## src/rtl/vga_plot_scheduler_if.sv

```systemverilog
// Plot-bus bundle between the per-frame draw engines and the VGA plot scheduler.
// The master side is the set of draw requesters; the slave side is the scheduler.
interface vga_plot_scheduler_if;
   logic [2:0]  req;
   logic [2:0]  done;
   logic [2:0]  plot_in;
   logic [23:0] x_in;
   logic [20:0] y_in;
   logic [71:0] colour_in;
   logic [2:0]  grant;
   logic [7:0]  vga_x;
   logic [6:0]  vga_y;
   logic [23:0] vga_colour;
   logic        vga_plot;
   logic [1:0]  phase;
   logic        frame_done;
   logic        timeout_flag;
   logic [1:0]  timeout_phase;
   logic [14:0] pixel_count;

   modport master (
      output req, done, plot_in, x_in, y_in, colour_in,
      input  grant, vga_x, vga_y, vga_colour, vga_plot, phase,
             frame_done, timeout_flag, timeout_phase, pixel_count
   );

   modport slave (
      input  req, done, plot_in, x_in, y_in, colour_in,
      output grant, vga_x, vga_y, vga_colour, vga_plot, phase,
             frame_done, timeout_flag, timeout_phase, pixel_count
   );
endinterface

```

## src/rtl/vga_plot_scheduler.sv

```systemverilog
// Per-frame owner of the VGA plot bus: clear -> tiles -> sprite -> done, one
// granted requester at a time, its pixel registered onto the adapter outputs.
module vga_plot_scheduler #(
   parameter int TIMEOUT_CYCLES = 100000,
   parameter int TMO_W          = 17
) (
   input  logic                 CLOCK_50,
   input  logic                 frame_reset,
   vga_plot_scheduler_if.slave  bus
);

   typedef enum logic [1:0] {
      S_CLEAR  = 2'd0,
      S_TILES  = 2'd1,
      S_SPRITE = 2'd2,
      S_DONE   = 2'd3
   } state_t;

   localparam logic [TMO_W-1:0] TMO_LAST = TMO_W'(TIMEOUT_CYCLES - 1);
   localparam logic [14:0]      PIX_MAX  = 15'h7FFF;

   function automatic logic [14:0] sat_inc(input logic [14:0] v);
      return (v == PIX_MAX) ? v : v + 15'd1;
   endfunction

   function automatic logic [2:0] onehot_grant(input state_t s);
      logic [2:0] g;
      case (s)
         S_CLEAR:  g = 3'b001;
         S_TILES:  g = 3'b010;
         S_SPRITE: g = 3'b100;
         default:  g = 3'b000;
      endcase
      return g;
   endfunction

   state_t           state, state_next;
   logic [2:0]       grant_q, grant_next;
   logic [TMO_W-1:0] phase_cnt;
   logic             held, cur_req, cur_done, at_limit, advance, timed_out;
   logic             frame_done_q, tmo_flag;
   logic [1:0]       tmo_phase;

   // Datapath stage p0 is the granted-slot mux, p1 the registered adapter outputs.
   logic             vld_p0, vld_p1;
   logic [7:0]       x_p0, x_p1;
   logic [6:0]       y_p0, y_p1;
   logic [23:0]      colour_p0, colour_p1;
   logic [14:0]      pix_cnt;

   always_comb begin
      state_next = state;
      held       = 1'b0;
      cur_req    = 1'b0;
      cur_done   = 1'b0;
      case (state)
         S_CLEAR: begin
            held     = grant_q[0];
            cur_req  = bus.req[0];
            cur_done = bus.done[0];
         end
         S_TILES: begin
            held     = grant_q[1];
            cur_req  = bus.req[1];
            cur_done = bus.done[1];
         end
         S_SPRITE: begin
            held     = grant_q[2];
            cur_req  = bus.req[2];
            cur_done = bus.done[2];
         end
         default: ;
      endcase

      at_limit  = (phase_cnt == TMO_LAST);
      advance   = held & (cur_done | ~cur_req | at_limit);
      timed_out = held & cur_req & ~cur_done & at_limit;

      if (advance) begin
         case (state)
            S_CLEAR:  state_next = S_TILES;
            S_TILES:  state_next = S_SPRITE;
            default:  state_next = S_DONE;
         endcase
      end

      // Grant follows the next state so a phase hand-off leaves no idle cycle.
      grant_next = onehot_grant(state_next);
   end

   always_ff @(posedge CLOCK_50 or posedge frame_reset) begin
      if (frame_reset) begin
         state        <= S_CLEAR;
         grant_q      <= 3'b000;
         phase_cnt    <= '0;
         frame_done_q <= 1'b0;
         tmo_flag     <= 1'b0;
         tmo_phase    <= 2'd0;
      end else begin
         state        <= state_next;
         grant_q      <= grant_next;
         frame_done_q <= (state_next == S_DONE);
         if (advance)
            phase_cnt <= '0;
         else if (held)
            phase_cnt <= phase_cnt + 1'b1;
         if (timed_out) begin
            tmo_flag  <= 1'b1;
            tmo_phase <= state;
         end
      end
   end

   // With no grant the coordinates hold and the plot strobe drops.
   always_comb begin
      vld_p0    = 1'b0;
      x_p0      = x_p1;
      y_p0      = y_p1;
      colour_p0 = colour_p1;
      case (grant_q)
         3'b001: begin
            vld_p0    = bus.plot_in[0];
            x_p0      = bus.x_in[7:0];
            y_p0      = bus.y_in[6:0];
            colour_p0 = bus.colour_in[23:0];
         end
         3'b010: begin
            vld_p0    = bus.plot_in[1];
            x_p0      = bus.x_in[15:8];
            y_p0      = bus.y_in[13:7];
            colour_p0 = bus.colour_in[47:24];
         end
         3'b100: begin
            vld_p0    = bus.plot_in[2];
            x_p0      = bus.x_in[23:16];
            y_p0      = bus.y_in[20:14];
            colour_p0 = bus.colour_in[71:48];
         end
         default: ;
      endcase
   end

   always_ff @(posedge CLOCK_50 or posedge frame_reset) begin
      if (frame_reset) begin
         vld_p1    <= 1'b0;
         x_p1      <= 8'd0;
         y_p1      <= 7'd0;
         colour_p1 <= 24'd0;
         pix_cnt   <= 15'd0;
      end else begin
         vld_p1    <= vld_p0;
         x_p1      <= x_p0;
         y_p1      <= y_p0;
         colour_p1 <= colour_p0;
         if (vld_p0)
            pix_cnt <= sat_inc(pix_cnt);
      end
   end

   assign bus.grant         = grant_q;
   assign bus.phase         = state;
   assign bus.frame_done    = frame_done_q;
   assign bus.timeout_flag  = tmo_flag;
   assign bus.timeout_phase = tmo_phase;
   assign bus.vga_plot      = vld_p1;
   assign bus.vga_x         = x_p1;
   assign bus.vga_y         = y_p1;
   assign bus.vga_colour    = colour_p1;
   assign bus.pixel_count   = pix_cnt;

   a_grant_onehot0 : assert property (@(posedge CLOCK_50) disable iff (frame_reset)
      $onehot0(grant_q));

endmodule

```

## src/flat_wrapper.sv

```systemverilog
// flat-port wrapper written by rule: the top's interface ports become plain ports
module vga_plot_scheduler_flat 
#(
   parameter int TIMEOUT_CYCLES = 100000,
   parameter int TMO_W          = 17
)
  (CLOCK_50, frame_reset, bus_req, bus_done, bus_plot_in, bus_x_in, bus_y_in, bus_colour_in, bus_grant, bus_vga_x, bus_vga_y, bus_vga_colour, bus_vga_plot, bus_phase, bus_frame_done, bus_timeout_flag, bus_timeout_phase, bus_pixel_count);
  vga_plot_scheduler_if bus_i ();
  input  logic CLOCK_50;
  input  logic frame_reset;
  input wire logic [$bits(bus_i.req)-1:0] bus_req;
  input wire logic [$bits(bus_i.done)-1:0] bus_done;
  input wire logic [$bits(bus_i.plot_in)-1:0] bus_plot_in;
  input wire logic [$bits(bus_i.x_in)-1:0] bus_x_in;
  input wire logic [$bits(bus_i.y_in)-1:0] bus_y_in;
  input wire logic [$bits(bus_i.colour_in)-1:0] bus_colour_in;
  output wire logic [$bits(bus_i.grant)-1:0] bus_grant;
  output wire logic [$bits(bus_i.vga_x)-1:0] bus_vga_x;
  output wire logic [$bits(bus_i.vga_y)-1:0] bus_vga_y;
  output wire logic [$bits(bus_i.vga_colour)-1:0] bus_vga_colour;
  output wire logic [$bits(bus_i.vga_plot)-1:0] bus_vga_plot;
  output wire logic [$bits(bus_i.phase)-1:0] bus_phase;
  output wire logic [$bits(bus_i.frame_done)-1:0] bus_frame_done;
  output wire logic [$bits(bus_i.timeout_flag)-1:0] bus_timeout_flag;
  output wire logic [$bits(bus_i.timeout_phase)-1:0] bus_timeout_phase;
  output wire logic [$bits(bus_i.pixel_count)-1:0] bus_pixel_count;
  assign bus_i.req = bus_req;
  assign bus_i.done = bus_done;
  assign bus_i.plot_in = bus_plot_in;
  assign bus_i.x_in = bus_x_in;
  assign bus_i.y_in = bus_y_in;
  assign bus_i.colour_in = bus_colour_in;
  assign bus_grant = bus_i.grant;
  assign bus_vga_x = bus_i.vga_x;
  assign bus_vga_y = bus_i.vga_y;
  assign bus_vga_colour = bus_i.vga_colour;
  assign bus_vga_plot = bus_i.vga_plot;
  assign bus_phase = bus_i.phase;
  assign bus_frame_done = bus_i.frame_done;
  assign bus_timeout_flag = bus_i.timeout_flag;
  assign bus_timeout_phase = bus_i.timeout_phase;
  assign bus_pixel_count = bus_i.pixel_count;
  vga_plot_scheduler #(.TIMEOUT_CYCLES(TIMEOUT_CYCLES), .TMO_W(TMO_W)) u_core (.CLOCK_50(CLOCK_50), .frame_reset(frame_reset), .bus(bus_i));
endmodule
```

## config.mk

```make
export PLATFORM = asap7
export DESIGN_NAME = vga_plot_scheduler_flat
export DESIGN_NICKNAME = d
export VERILOG_FILES = /design/src/rtl/vga_plot_scheduler_if.sv /design/src/rtl/vga_plot_scheduler.sv /design/src/flat_wrapper.sv
export SDC_FILE = /design/constraint.sdc
export NUM_CORES = 1
export LEC_CHECK = 0
export BUFFER_PORTS_ARGS = -buffer_cell BUFx2_ASAP7_75t_R
export CORE_ASPECT_RATIO = 0.5
export CORE_MARGIN = 2.5
export CORE_UTILIZATION = 51
export CORNER = BC
export CTS_CLUSTER_DIAMETER = 40
export DETAILED_ROUTE_END_ITERATION = 16
export PLACE_DENSITY_LB_ADDON = 0.08
export SYNTH_ARGS = -nofsm -noshare
export SYNTH_HDL_FRONTEND = slang
export SYNTH_SLANG_ARGS = --single-unit
```

## constraint.sdc

```tcl
# times in ps, capacitances in fF
create_clock -name CLOCK_50 -period 241 [get_ports CLOCK_50]
set_input_delay 48.2 -clock CLOCK_50 [delete_from_list [all_inputs] [get_ports CLOCK_50]]
set_output_delay 48.2 -clock CLOCK_50 [all_outputs]
set_load 1 [all_outputs]
```

==> results of run 1 <==
cell usage after synthesis:
library cell	n	area share (%)
AO22x1	26	5.1
OA21x2	29	4.4
AO33x2	1	0.22
BUFx2	19	2.1
XOR2x2	2	0.48
AND2x4	1	0.22
XNOR2x2	15	3.6
OA22x2	1	0.22
BUFx3	5	0.66
OR2x2	6	0.79
OAI21x1	8	1.4
BUFx6f	1	0.22
DFFASRHQNx1	81	46
AO21x1	38	5.0
AND4x1	2	0.31
INVx1	103	6.8
NOR3x1	1	0.24
AOI21x1	6	1.0
NAND2x1	31	4.1
OR5x1	6	1.0
OAI22x1	13	2.8
AO221x1	1	0.22
OR3x1	9	1.2
AND2x2	16	2.1
AND3x1	14	1.8
NOR2x1	14	1.8
OR4x1	8	1.2
AND5x1	1	0.17
XNOR2x1	1	0.26
INVx2	2	0.17
OA211x2	4	0.70
TIEHIx1	1	0.066
AO222x2	13	3.4
stage by stage:
step	cell area (sq um)	cells	hold slack (ps)	util, %
after floorplan	70.2	559	45.2	-
final	87.8	820	10.5	69.7
after detailed placement	86.0	804	46.2	68.3
after CTS	87.8	820	13.9	69.7
after global routing	87.8	820	13.5	69.7
after global placement	86.0	804	45.9	68.3
layout make-up:
class / count / area share, %
Clock buffer: 11 / 1.51
Tap cell: 58 / 1.93
Multi-Input combinational cell: 267 / 33.5
Clock inverter: 5 / 0.515
Inverter: 105 / 5.28
Timing Repair Buffer: 212 / 18.3
Sequential cell: 81 / 35.0
Tie cell: 81 / 4.04
report_power, final:
| group | internal (W) | switching, W |
|---|---|---|
| clock | 0.000150 | 0.000188 |
| combinational | 0.0000735 | 0.0000575 |
| sequential | 0.000365 | 0.00000935 |
worst max-delay path, stage by stage (launching register included):
cell and delay, ps:
DFFASRHQNx1 63, NAND2x1 9, OA211x2 31, OAI21x1 25, OA22x2 37, BUFx3 23
OAI21x1 11, AOI21x1 10
layout by cell type (no fill, tap or decap), types with 9 or more instances in the layout:
master         n
BUFx2        191
INVx1        102
DFFASRHQNx1   81
TIEHIx1       81
AO21x1        38
NAND2x1       31
OA21x2        29
AO22x1        26
AND2x2        16
BUFx3         16
XNOR2x2       15
AND3x1        14
NOR2x1        13
OAI22x1       13
AO222x2       13
OR3x1          9
BUFx4          9
logic make-up (layout without fill, tap and decap cells):
group | count (synthesis) | count (layout) | share of synthesized area [%]
compound gates | 140 | 140 | 24.6
buf+inv | 130 | 333 | 9.89
simple gates | 109 | 109 | 15.0
flops | 81 | 81 | 46.1
xor+xnor | 18 | 18 | 4.35
other cells | 1 | 81 | 0.0656
path summary, 6_finish.rpt:
path,start,endpoint,slack (ps),cells past startpoint
max,u_core.bus.phase[0]$_DFF_PP0_,u_core.phase_cnt[13]$_DFFE_PP0P_,15,7
min,frame_reset,u_core.bus.pixel_count[3]$_DFFE_PP0P_,10,2
max reg2reg,u_core.bus.phase[0]$_DFF_PP0_,u_core.phase_cnt[13]$_DFFE_PP0P_,15,7
min reg2reg,u_core.bus.timeout_flag$_DFFE_PP0P_,u_core.bus.timeout_flag$_DFFE_PP0P_,46,2
max in group asynchronous,frame_reset,u_core.bus.vga_y[6]$_DFFE_PP0P_,158,3
min in group CLOCK_50,bus_colour_in[58],u_core.bus.vga_colour[10]$_DFFE_PP0P_,21,4
state kept, by name, indices dropped and copies added, names as in the netlist, 2 cells and up:
register	flops
u_core.bus.vga_colour	24
u_core.phase_cnt	17
u_core.bus.pixel_count	15
u_core.bus.vga_x	8
u_core.bus.vga_y	7
u_core.bus.grant	3
u_core.bus.phase	2
u_core.bus.timeout_phase	2
metal layers:
layer | global-route usage (%) | part of all wire, % | vias up
M7 | 0 | 0 | -
M5 | 5.24 | 13 | 0
M4 | 3.63 | 11 | 146
M2 | 15.8 | 35 | 2860
M3 | 13.6 | 41 | 361
M6 | 0 | 0 | 0
M1 | - | - | 2075
==> run metrics, run 1 <==
clk sinks approximately 80; largest net degree at the start of global routing 42; multi-input logic area 29.4 sq um; vias per inst about 6.6; Worst-Margin Slew 92.1 ps; setup bufs post-CTS 0; I/O pin total 192; vias in the first global route just under 5000; Starting Density between 50% and 60%; drt pass-1 iters 3; area added between synthesis and finish 31.7%; clock buffer depth 2; final setup skew roughly 3.5 ps; Hold Fails Final Rpt 0; GRT overflow 0; fill cell count 731; I/O Buffers between 150 and 200; Leak Pwr 45.0 nW; run status complete, no violations; register area share after synthesis a little under half; routed wl M3 740 um; CP Class reg2reg; crit path max fanout 12; n_diodes 0; Avg Cell Area, Syn around 0.14 sq um; Startpoint Class flop; GPL Wtd Cong ~0.55; final period utilization approximately 94%; ratio of cells with drive above 1 in the final layout between 40% and 50%; warning count from the yosys run 1; Placeable Area ~130 sq um; M2 wire length about 640 um; drt drc 0; Setup TNS Final 0 ps; die span in y around 13 um; Register Area approximately 31 sq um; Design Power about 0.00084 W; Mapped Area 66.7 sq um; first-pass GRT wire length approximately 2700 um; CTS Buf Count 9; CP arrival between 200 and 300 ps; per-cell routed wire length ~2.2 um; Setup WS pre-CTS a little over 20 ps; hold-fix buffer count after cts 0; die area roughly 280 sq um; Mapped Cells 479; DR iter-0 viols approximately 100; clock slew at reported path FFs between 20 and 25 ps; fin worst setup slack roughly 15 ps; FP Rows 29; Peak supply drop 4.24 mV; H-tree Lvls 3; max cap viols 0; CP endpoint kind flop; Die Wd 21.2 um; post-route ant nets 0; PD cells 9610 nW/um^2; Clock Latency Late Sink ~48 ps; #FFs+latches synth 81; detailed placer's ending HPWL around 1500 um; Slew HR around 71%; overall via count from detail_route 5442; Finish-stage setup viols 0; M4 wire length 196 um; CTS tree done; worst min-delay path category in2async; Clock Tree Root BUFx4; RSZ-0062 raised after global routing false; max-slew violations 0; Synth cell types 33; GR Util All Layers 7.70%; post-route minimum period between 200 and 250 ps; WP data required about 280 ps; post-CTS resize count 0; net count reported at finish roughly 890; Routed WL 1810 um; Max Clock Freq 4420 MHz
Power figures use the tool's default switching activity.
==> run 2, diff against run 1 <==
==> constraint.sdc (replaced) <==
# times in ps, capacitances in fF
create_clock -name CLOCK_50 -period 241 [get_ports CLOCK_50]
set_input_delay 36.15 -clock CLOCK_50 [delete_from_list [all_inputs] [get_ports CLOCK_50]]
set_output_delay 36.15 -clock CLOCK_50 [all_outputs]
set_load 1 [all_outputs]
==> run 2 against run 1 <==
Wire length is 0.11% higher. Sequential share of layout area up 0.052 points. Setup slack improved by 0.40 ps. Clock power shrank 9.2%. Cell count up 0.12%. Design area down 0.15%. Critical path type unchanged. Count of clock-buffer cells in the layout rose by 1. Total power down 3.7%. Non-clock buffer count is 1 higher. Global-route usage about the same. Critical path depth did not move.
==> run metrics, run 2 (synthesized netlist as in run 1, its figures left out) <==
FP Rows 29 (unchanged); I/O pin total 192 (unchanged); Top cell by count, worst path OAI21x1; PD cells 9270 nW/um^2 (-3.5%); clock slew at reported path FFs 20 ps (about the same); largest net degree at the start of global routing 70 (+67%); Worst Path Buf+Inv 1 (unchanged); Flop pwr share 46.1% (+1.7 points); net count reported at finish 886 (+0.11%); Startpoint Class flop; Register Area 30.7 sq um (unchanged); Gate power share 16.2% (+0.7 points); Switch Pwr 0.000245 W (-3.9%); area added between synthesis and finish 31.5%; ratio of cells with drive above 1 in the final layout 42.1% (+0.076 points); Internal Power 0.000567 W (-3.6%); Setup TNS Final 0 ps (unchanged); most common cell after layout, fill and taps aside BUFx2; max cap viols 0 (unchanged); post-CTS resize count 0 (unchanged); crit path max fanout 11 (-1); detailed placer's ending HPWL 1470 um (-0.62%); CTS tree done; critical path's top delay family compound AO/OA/AOI/OAI gates; final setup skew 3.37 ps (-0.136 ps); most frequent cells in the layout 194 x BUFx2, 102 x INVx1, 81 x DFFASRHQNx1, 81 x TIEHIx1, 38 x AO21x1; Die Wd 21.2 um (unchanged); final period utilization 93.7% (-0.17 points); CP arrival 259 ps (-2 ps); Clock Latency Late Sink 47 ps (about the same); Leak Pwr 44.9 nW (-0.11%); I/O Buffers 191 (unchanged); CP Class reg2reg; Worst path max stage delay 63 ps (about the same); n_diodes 0 (unchanged); Clk network pwr share 37.7% (-2.4 points); Crit. path cell count 7 (unchanged); Slew HR 49.1% (-22 points); Crit-path slowest cell DFFASRHQNx1; CTS Buf Count 9 (unchanged); GRT overflow 0 (unchanged); Max Clock Freq 4430 MHz (+0.18%); M4 GRT Util 3.47% (-0.17 points); Switching Fraction 30.2% (-0.065 points); clock buffer depth 2 (unchanged); RSZ-0062 raised after global routing false; post-route ant nets 0 (unchanged); Clock Tree Root BUFx4; drt pass-1 iters 4 (+1); Starting Density 52.9% (unchanged); max FFs per register 24 (unchanged); first-pass GRT wire length 2730 um (+1.3%); run status complete, no violations; per-cell routed wire length 2.21 um (about the same); Placeable Area 126 sq um (unchanged); M3 GRT Util 14.4% (+0.83 points); die area 277 sq um (unchanged); WP data required 274 ps (about the same); clk sinks 81 (unchanged); multi-input logic area 29.4 sq um (unchanged); die span in y 13.1 um (unchanged); vias in the first global route 5134 (+3.2%); vias per inst 6.65 (+0.25%); GPL Wtd Cong 0.543 (-1.5%); DR iter-0 viols 128 (+24%); GR Util M2 15.3% (-0.45 points); GR Util All Layers 7.71% (about the same); Peak supply drop 3.45 mV (-19%); worst min-delay path category in2async; hold-fix buffer count after cts 1 (+1); CP cell instances NAND2x1 -> OA211x2 -> OAI21x1 -> OA22x2 -> BUFx3 -> OAI21x1 -> AOI21x1; overall via count from detail_route 5462 (+0.37%); drt drc 0 (unchanged); Routed WL 1810 um (+0.11%); Worst-Margin Slew 163 ps (+70.7 ps); Hold Fails Final Rpt 0 (unchanged); post-route minimum period 226 ps (-0.400 ps); Finish-stage setup viols 0 (unchanged); CP endpoint kind flop; Design Power 0.000812 W (-3.7%); max-slew violations 0 (unchanged); setup bufs post-CTS 0 (unchanged); reg2reg path depth 7 (unchanged); H-tree Lvls 3 (unchanged); grt peak-use layer M2; fill cell count 705 (-3.6%)
run 2: path summary, 6_finish.rpt:
path / to / slack, ps / startpoint
setup reg to reg: u_core.phase_cnt[13]$_DFFE_PP0P_ / 15 / u_core.bus.phase[0]$_DFF_PP0_
hold / removal: u_core.bus.pixel_count[2]$_DFFE_PP0P_ / 5 / frame_reset
hold reg to reg: u_core.bus.vga_x[3]$_DFFE_PP0P_ / 48 / u_core.bus.vga_x[3]$_DFFE_PP0P_
max in group asynchronous: u_core.bus.vga_colour[1]$_DFFE_PP0P_ / 147 / frame_reset
setup / recovery: u_core.phase_cnt[13]$_DFFE_PP0P_ / 15 / u_core.bus.phase[0]$_DFF_PP0_
min in group CLOCK_50: u_core.bus.vga_colour[12]$_DFFE_PP0P_ / 11 / bus_colour_in[60]
run 2: worst reg2reg max path: stages (launching register included):
cell	delay [ps]
DFFASRHQNx1	63
NAND2x1	9
OA211x2	31
OAI21x1	25
OA22x2	36
BUFx3	25
OAI21x1	13
AOI21x1	10
run 2: power groups by stage:
| stage | Combinational, W | Clock, W | Sequential (W) |
|---|---|---|---|
| finish | 0.000131 | 0.000307 | 0.000374 |
| global route | 0.000139 | 0.000324 | 0.000375 |
| CTS | 0.000132 | 0.000311 | 0.000374 |
| detailed placement | 0.000131 | 0 | 0.000385 |
| global placement | 0.000130 | 0 | 0.000384 |
| floorplan | 0.0000605 | 0 | 0.000386 |
run 2: area by class of cell:
| cell class | instances | area share [%] |
|---|---|---|
| Clock buffer | 12 | 1.41 |
| Clock inverter | 4 | 0.383 |
| Inverter | 105 | 5.29 |
| Multi-Input combinational cell | 267 | 33.5 |
| Sequential cell | 81 | 35.0 |
| Tap cell | 58 | 1.93 |
| Tie cell | 81 | 4.04 |
| Timing Repair Buffer | 213 | 18.4 |
run 2: metal layers:
layer  wire length (um)  share of wire (%)
M2                  637                 35
M3                  768                 42
M4                  183                 10
M5                  223                 12
M6                    0                  0
M7                    0                  0
run 2: per-stage QoR:
step           std cells  cell area, sq um  util, %  worst slack, ps  hold slack, ps
6_report             821              87.7     69.6             15.2            4.96
5_1_grt              821              87.7     69.6             8.04            4.08
4_1_cts              821              87.7     69.6             17.4            4.85
3_5_place_dp         804              86.0     68.3             21.4            45.0
3_3_place_gp         804              86.0     68.3             23.2            45.3
2_1_floorplan        559              70.2        -             20.7            45.2
==> run 3, diff against run 2 <==
Settings changed: ABC_AREA set to 1, CORE_UTILIZATION 51 to 52.
==> run 3 against run 2 <==
Register-to-register slack gained 8 ps. Utilization grew 0.057 points. Synthesized cell count grew 9.6%. Non-clock buffer count shrank 1. Clock skew shrank 0.071 ps. Via count grew 4.9%. Synthesized area grew 10%. Count of clock-buffer cells in the layout is the same. Sequential power shrank 21%. Design area grew 7.7%. Die area grew 5.6%. Largest cell class is now multi-input combinational cells. Largest power group is now the clock network. Highest routed layer unchanged.
==> run metrics, run 3 <==
per-cell routed wire length 2.18 um (-1.4%); final period utilization 90.3% (-3.4 points); CP arrival 252 ps (-7 ps); run status complete, no violations; GRT overflow 0 (unchanged); Switching Fraction 29.1% (-1.0 points); worst reg2reg path startpoint u_core.bus.pixel_count[0]$_DFFE_PP0P_; Max Clock Freq 4600 MHz (+3.8%); Routed WL 1890 um (+4.0%); Clock Tree Root BUFx4; clock buffer depth 2 (unchanged); drt pass-1 iters 4 (unchanged); reg-to-reg setup timing slack 23 ps (+8 ps); net count reported at finish 931 (+5.1%); GR Util All Layers 7.72% (+0.0097 points); drt drc 0 (unchanged); Synth top cells by count 81 x DFFASRHQNx1, 80 x INVx1, 63 x AO21x1, 55 x NOR2x1, 51 x NAND2x1; PD cells 7370 nW/um^2 (-20%); final setup skew 3.29 ps (-0.0711 ps); post-CTS resize count 0 (unchanged); area added between synthesis and finish 28.4%; most common cell after layout, fill and taps aside BUFx2; crit path max fanout 7 (-4); Gate power share 11.4% (-4.8 points); Worst-Margin Slew 77.4 ps (-85.3 ps); worst flop-to-flop path endpoint u_core.bus.pixel_count[8]$_DFFE_PP0P_; fill cell count 764 (+8.4%); reg2reg path depth 8 (+1); clock slew at reported path FFs 18 ps (-2 ps); CP Class reg2reg; CTS tree done; n_diodes 0 (unchanged); I/O Buffers 191 (unchanged); max cap viols 0 (unchanged); H-tree Lvls 3 (unchanged); register area share after synthesis 41.8% (-4.3 points); Design Power 0.000696 W (-14%); Hold Fails Final Rpt 0 (unchanged); vias per inst 6.62 (-0.54%); RSZ-0062 raised after global routing false; Leak Pwr 53.0 nW (+18%); max FFs per register 24 (unchanged); FP Rows 30 (+3.4%); Setup TNS Final 0 ps (unchanged); Avg Cell Area, Syn 0.140 sq um (+0.66%); worst min-delay path category in2reg; hold path endpoint u_core.bus.vga_plot$_DFF_PP0_; post-route minimum period 218 ps (-8.24 ps); Placeable Area 136 sq um (+7.6%); min-delay src bus_plot_in[1]; Clock Latency Late Sink 47 ps (about the same); detailed placer's ending HPWL 1560 um (+6.1%); most frequent cells in the layout 193 x BUFx2, 81 x DFFASRHQNx1, 81 x TIEHIx1, 79 x INVx1, 63 x AO21x1; Switch Pwr 0.000203 W (-17%); DR iter-0 viols 115 (-10%); Mapped Cells 525 (+9.6%); max-slew violations 0 (unchanged); Slew HR 75.8% (+27 points); WP data required 276 ps (about the same); Synth area leaders DFFASRHQNx1 42%, AO21x1 7.5%, AO22x1 7.0%; count leader, synth DFFASRHQNx1; Starting Density 54.2% (+1.3 points); Internal Power 0.000493 W (-13%); #FFs+latches synth 81 (unchanged); Flop pwr share 42.6% (-3.5 points); Top FF cell, synth DFFASRHQNx1; ratio of cells with drive above 1 in the final layout 38.1% (-4.0 points); Yosys top cell by area DFFASRHQNx1; CTS Buf Count 9 (unchanged); clk sinks 81 (unchanged); post-route ant nets 0 (unchanged); post-synth top area share 41.8% (-4.3 points); overall via count from detail_route 5730 (+4.9%); I/O pin total 192 (unchanged); first-pass GRT wire length 2870 um (+5.2%); warning count from the yosys run 1 (unchanged); Startpoint Class flop; hold depth 3; fraction of registers with async set/reset 100% (unchanged); die span in y 13.4 um (+2.5%); Mapped Area 73.5 sq um (+10%); die area 293 sq um (+5.6%); Finish-stage setup viols 0 (unchanged); Synth cell types 33 (unchanged); largest net degree at the start of global routing 43 (-39%); GPL Wtd Cong 0.573 (+5.4%); CP endpoint kind flop; Clk network pwr share 46.1% (+8.4 points); Peak supply drop 3.09 mV (-10%); setup bufs post-CTS 0 (unchanged); vias in the first global route 5364 (+4.5%); Die Wd 21.8 um (+3.1%)
[run 3: cell count changes in the layout (fill, tap and decap cells not counted), sizes merged, moves of 9 or more]
cell / before / now
OA22: 1 / 10
NOR2: 14 / 61
AO222: 13 / 0
INV: 109 / 89
OA21: 29 / 16
XOR2: 2 / 12
NAND3: 0 / 15
AO22: 26 / 39
NAND2: 31 / 54
AND2: 17 / 7
AO21: 38 / 63
OAI22: 13 / 0
OR3: 9 / 0
XNOR2: 16 / 0
[run 3: cells by family (layout without fill, tap and decap cells)]
group | Yosys count | in the layout | synth area share (%)
and+or+nand+nor | 171 | 171 | 25.2
buffers and inverters | 112 | 313 | 8.54
xor gates and xnor gates | 12 | 12 | 2.62
other | 1 | 81 | 0.0595
DFF | 81 | 81 | 41.8
AOI/OAI and AO/OA | 148 | 148 | 21.8
[run 3: metrics by stage]
stage          area, sq um  worst slack (ps)  std cells  util (%)  hold slack, ps
6_report              94.4              23.4        866      69.6            7.56
5_1_grt               94.4              14.0        866      69.6            6.06
4_1_cts               94.4              24.7        866      69.6            7.06
3_5_place_dp          92.7              27.7        851      68.4            38.3
3_3_place_gp          92.7              29.7        851      68.4            38.1
2_1_floorplan         77.0              26.3        605         -            35.8
[run 3: worst max-delay path by stage]
stage	start	to	slack [ps]	depth (start not counted)
final	u_core.bus.pixel_count[0]$_DFFE_PP0P_	u_core.bus.pixel_count[8]$_DFFE_PP0P_	23	8
after detailed placement	u_core.bus.pixel_count[0]$_DFFE_PP0P_	u_core.bus.pixel_count[1]$_DFFE_PP0P_	28	8
after global placement	u_core.bus.phase[0]$_DFF_PP0_	u_core.phase_cnt[8]$_DFFE_PP0P_	30	9
after global routing	u_core.bus.pixel_count[0]$_DFFE_PP0P_	u_core.bus.pixel_count[6]$_DFFE_PP0P_	14	8
after floorplan	u_core.bus.pixel_count[0]$_DFFE_PP0P_	u_core.bus.pixel_count[1]$_DFFE_PP0P_	26	8
after CTS	u_core.bus.pixel_count[0]$_DFFE_PP0P_	u_core.bus.pixel_count[6]$_DFFE_PP0P_	25	8
[run 3: worst max-delay path: stages (launching register included)]
cell and delay [ps]:
DFFASRHQNx1 58, NOR2x2 20, NAND3x1 24, NOR3x1 16, INVx1 10, OAI21x1 22, BUFx6f 24, NAND2x1 8
OA21x2 16
[run 3: layout make-up]
cell class | instances | area, sq um | share of cell area (%)
inverter | 87 | 4.08 | 4.32
multi-input combinational | 331 | 36.6 | 38.7
tie | 81 | 3.54 | 3.75
tap | 60 | 1.75 | 1.85
sequential | 81 | 30.7 | 32.5
clock inverter | 2 | 0.146 | 0.154
timing repair buffer | 212 | 16.2 | 17.1
clock buffer | 12 | 1.46 | 1.54
[run 3: timing repair]
action                                 4_1_cts  5_1_grt
endpoints found under the hold margin        3        0
setup endpoints to repair                    0        0
hold buffers                                 1        0
[run 3: power by group through the flow]
stage | registers [W] | logic, W | clock network [W]
floorplan | 0.000306 | 0.0000281 | 0
global placement | 0.000305 | 0.0000776 | 0
detailed placement | 0.000305 | 0.0000780 | 0
CTS | 0.000296 | 0.0000787 | 0.000325
global route | 0.000296 | 0.0000835 | 0.000341
finish | 0.000296 | 0.0000792 | 0.000321
[run 3: routing by layer]
layer,global-route usage [%],wire (um),part of all wire (%)
M2,16.2,660,35
M3,14.0,804,43
M4,3.30,207,11
M5,4.61,213,11
M6,0,0,0
M7,0,0,0
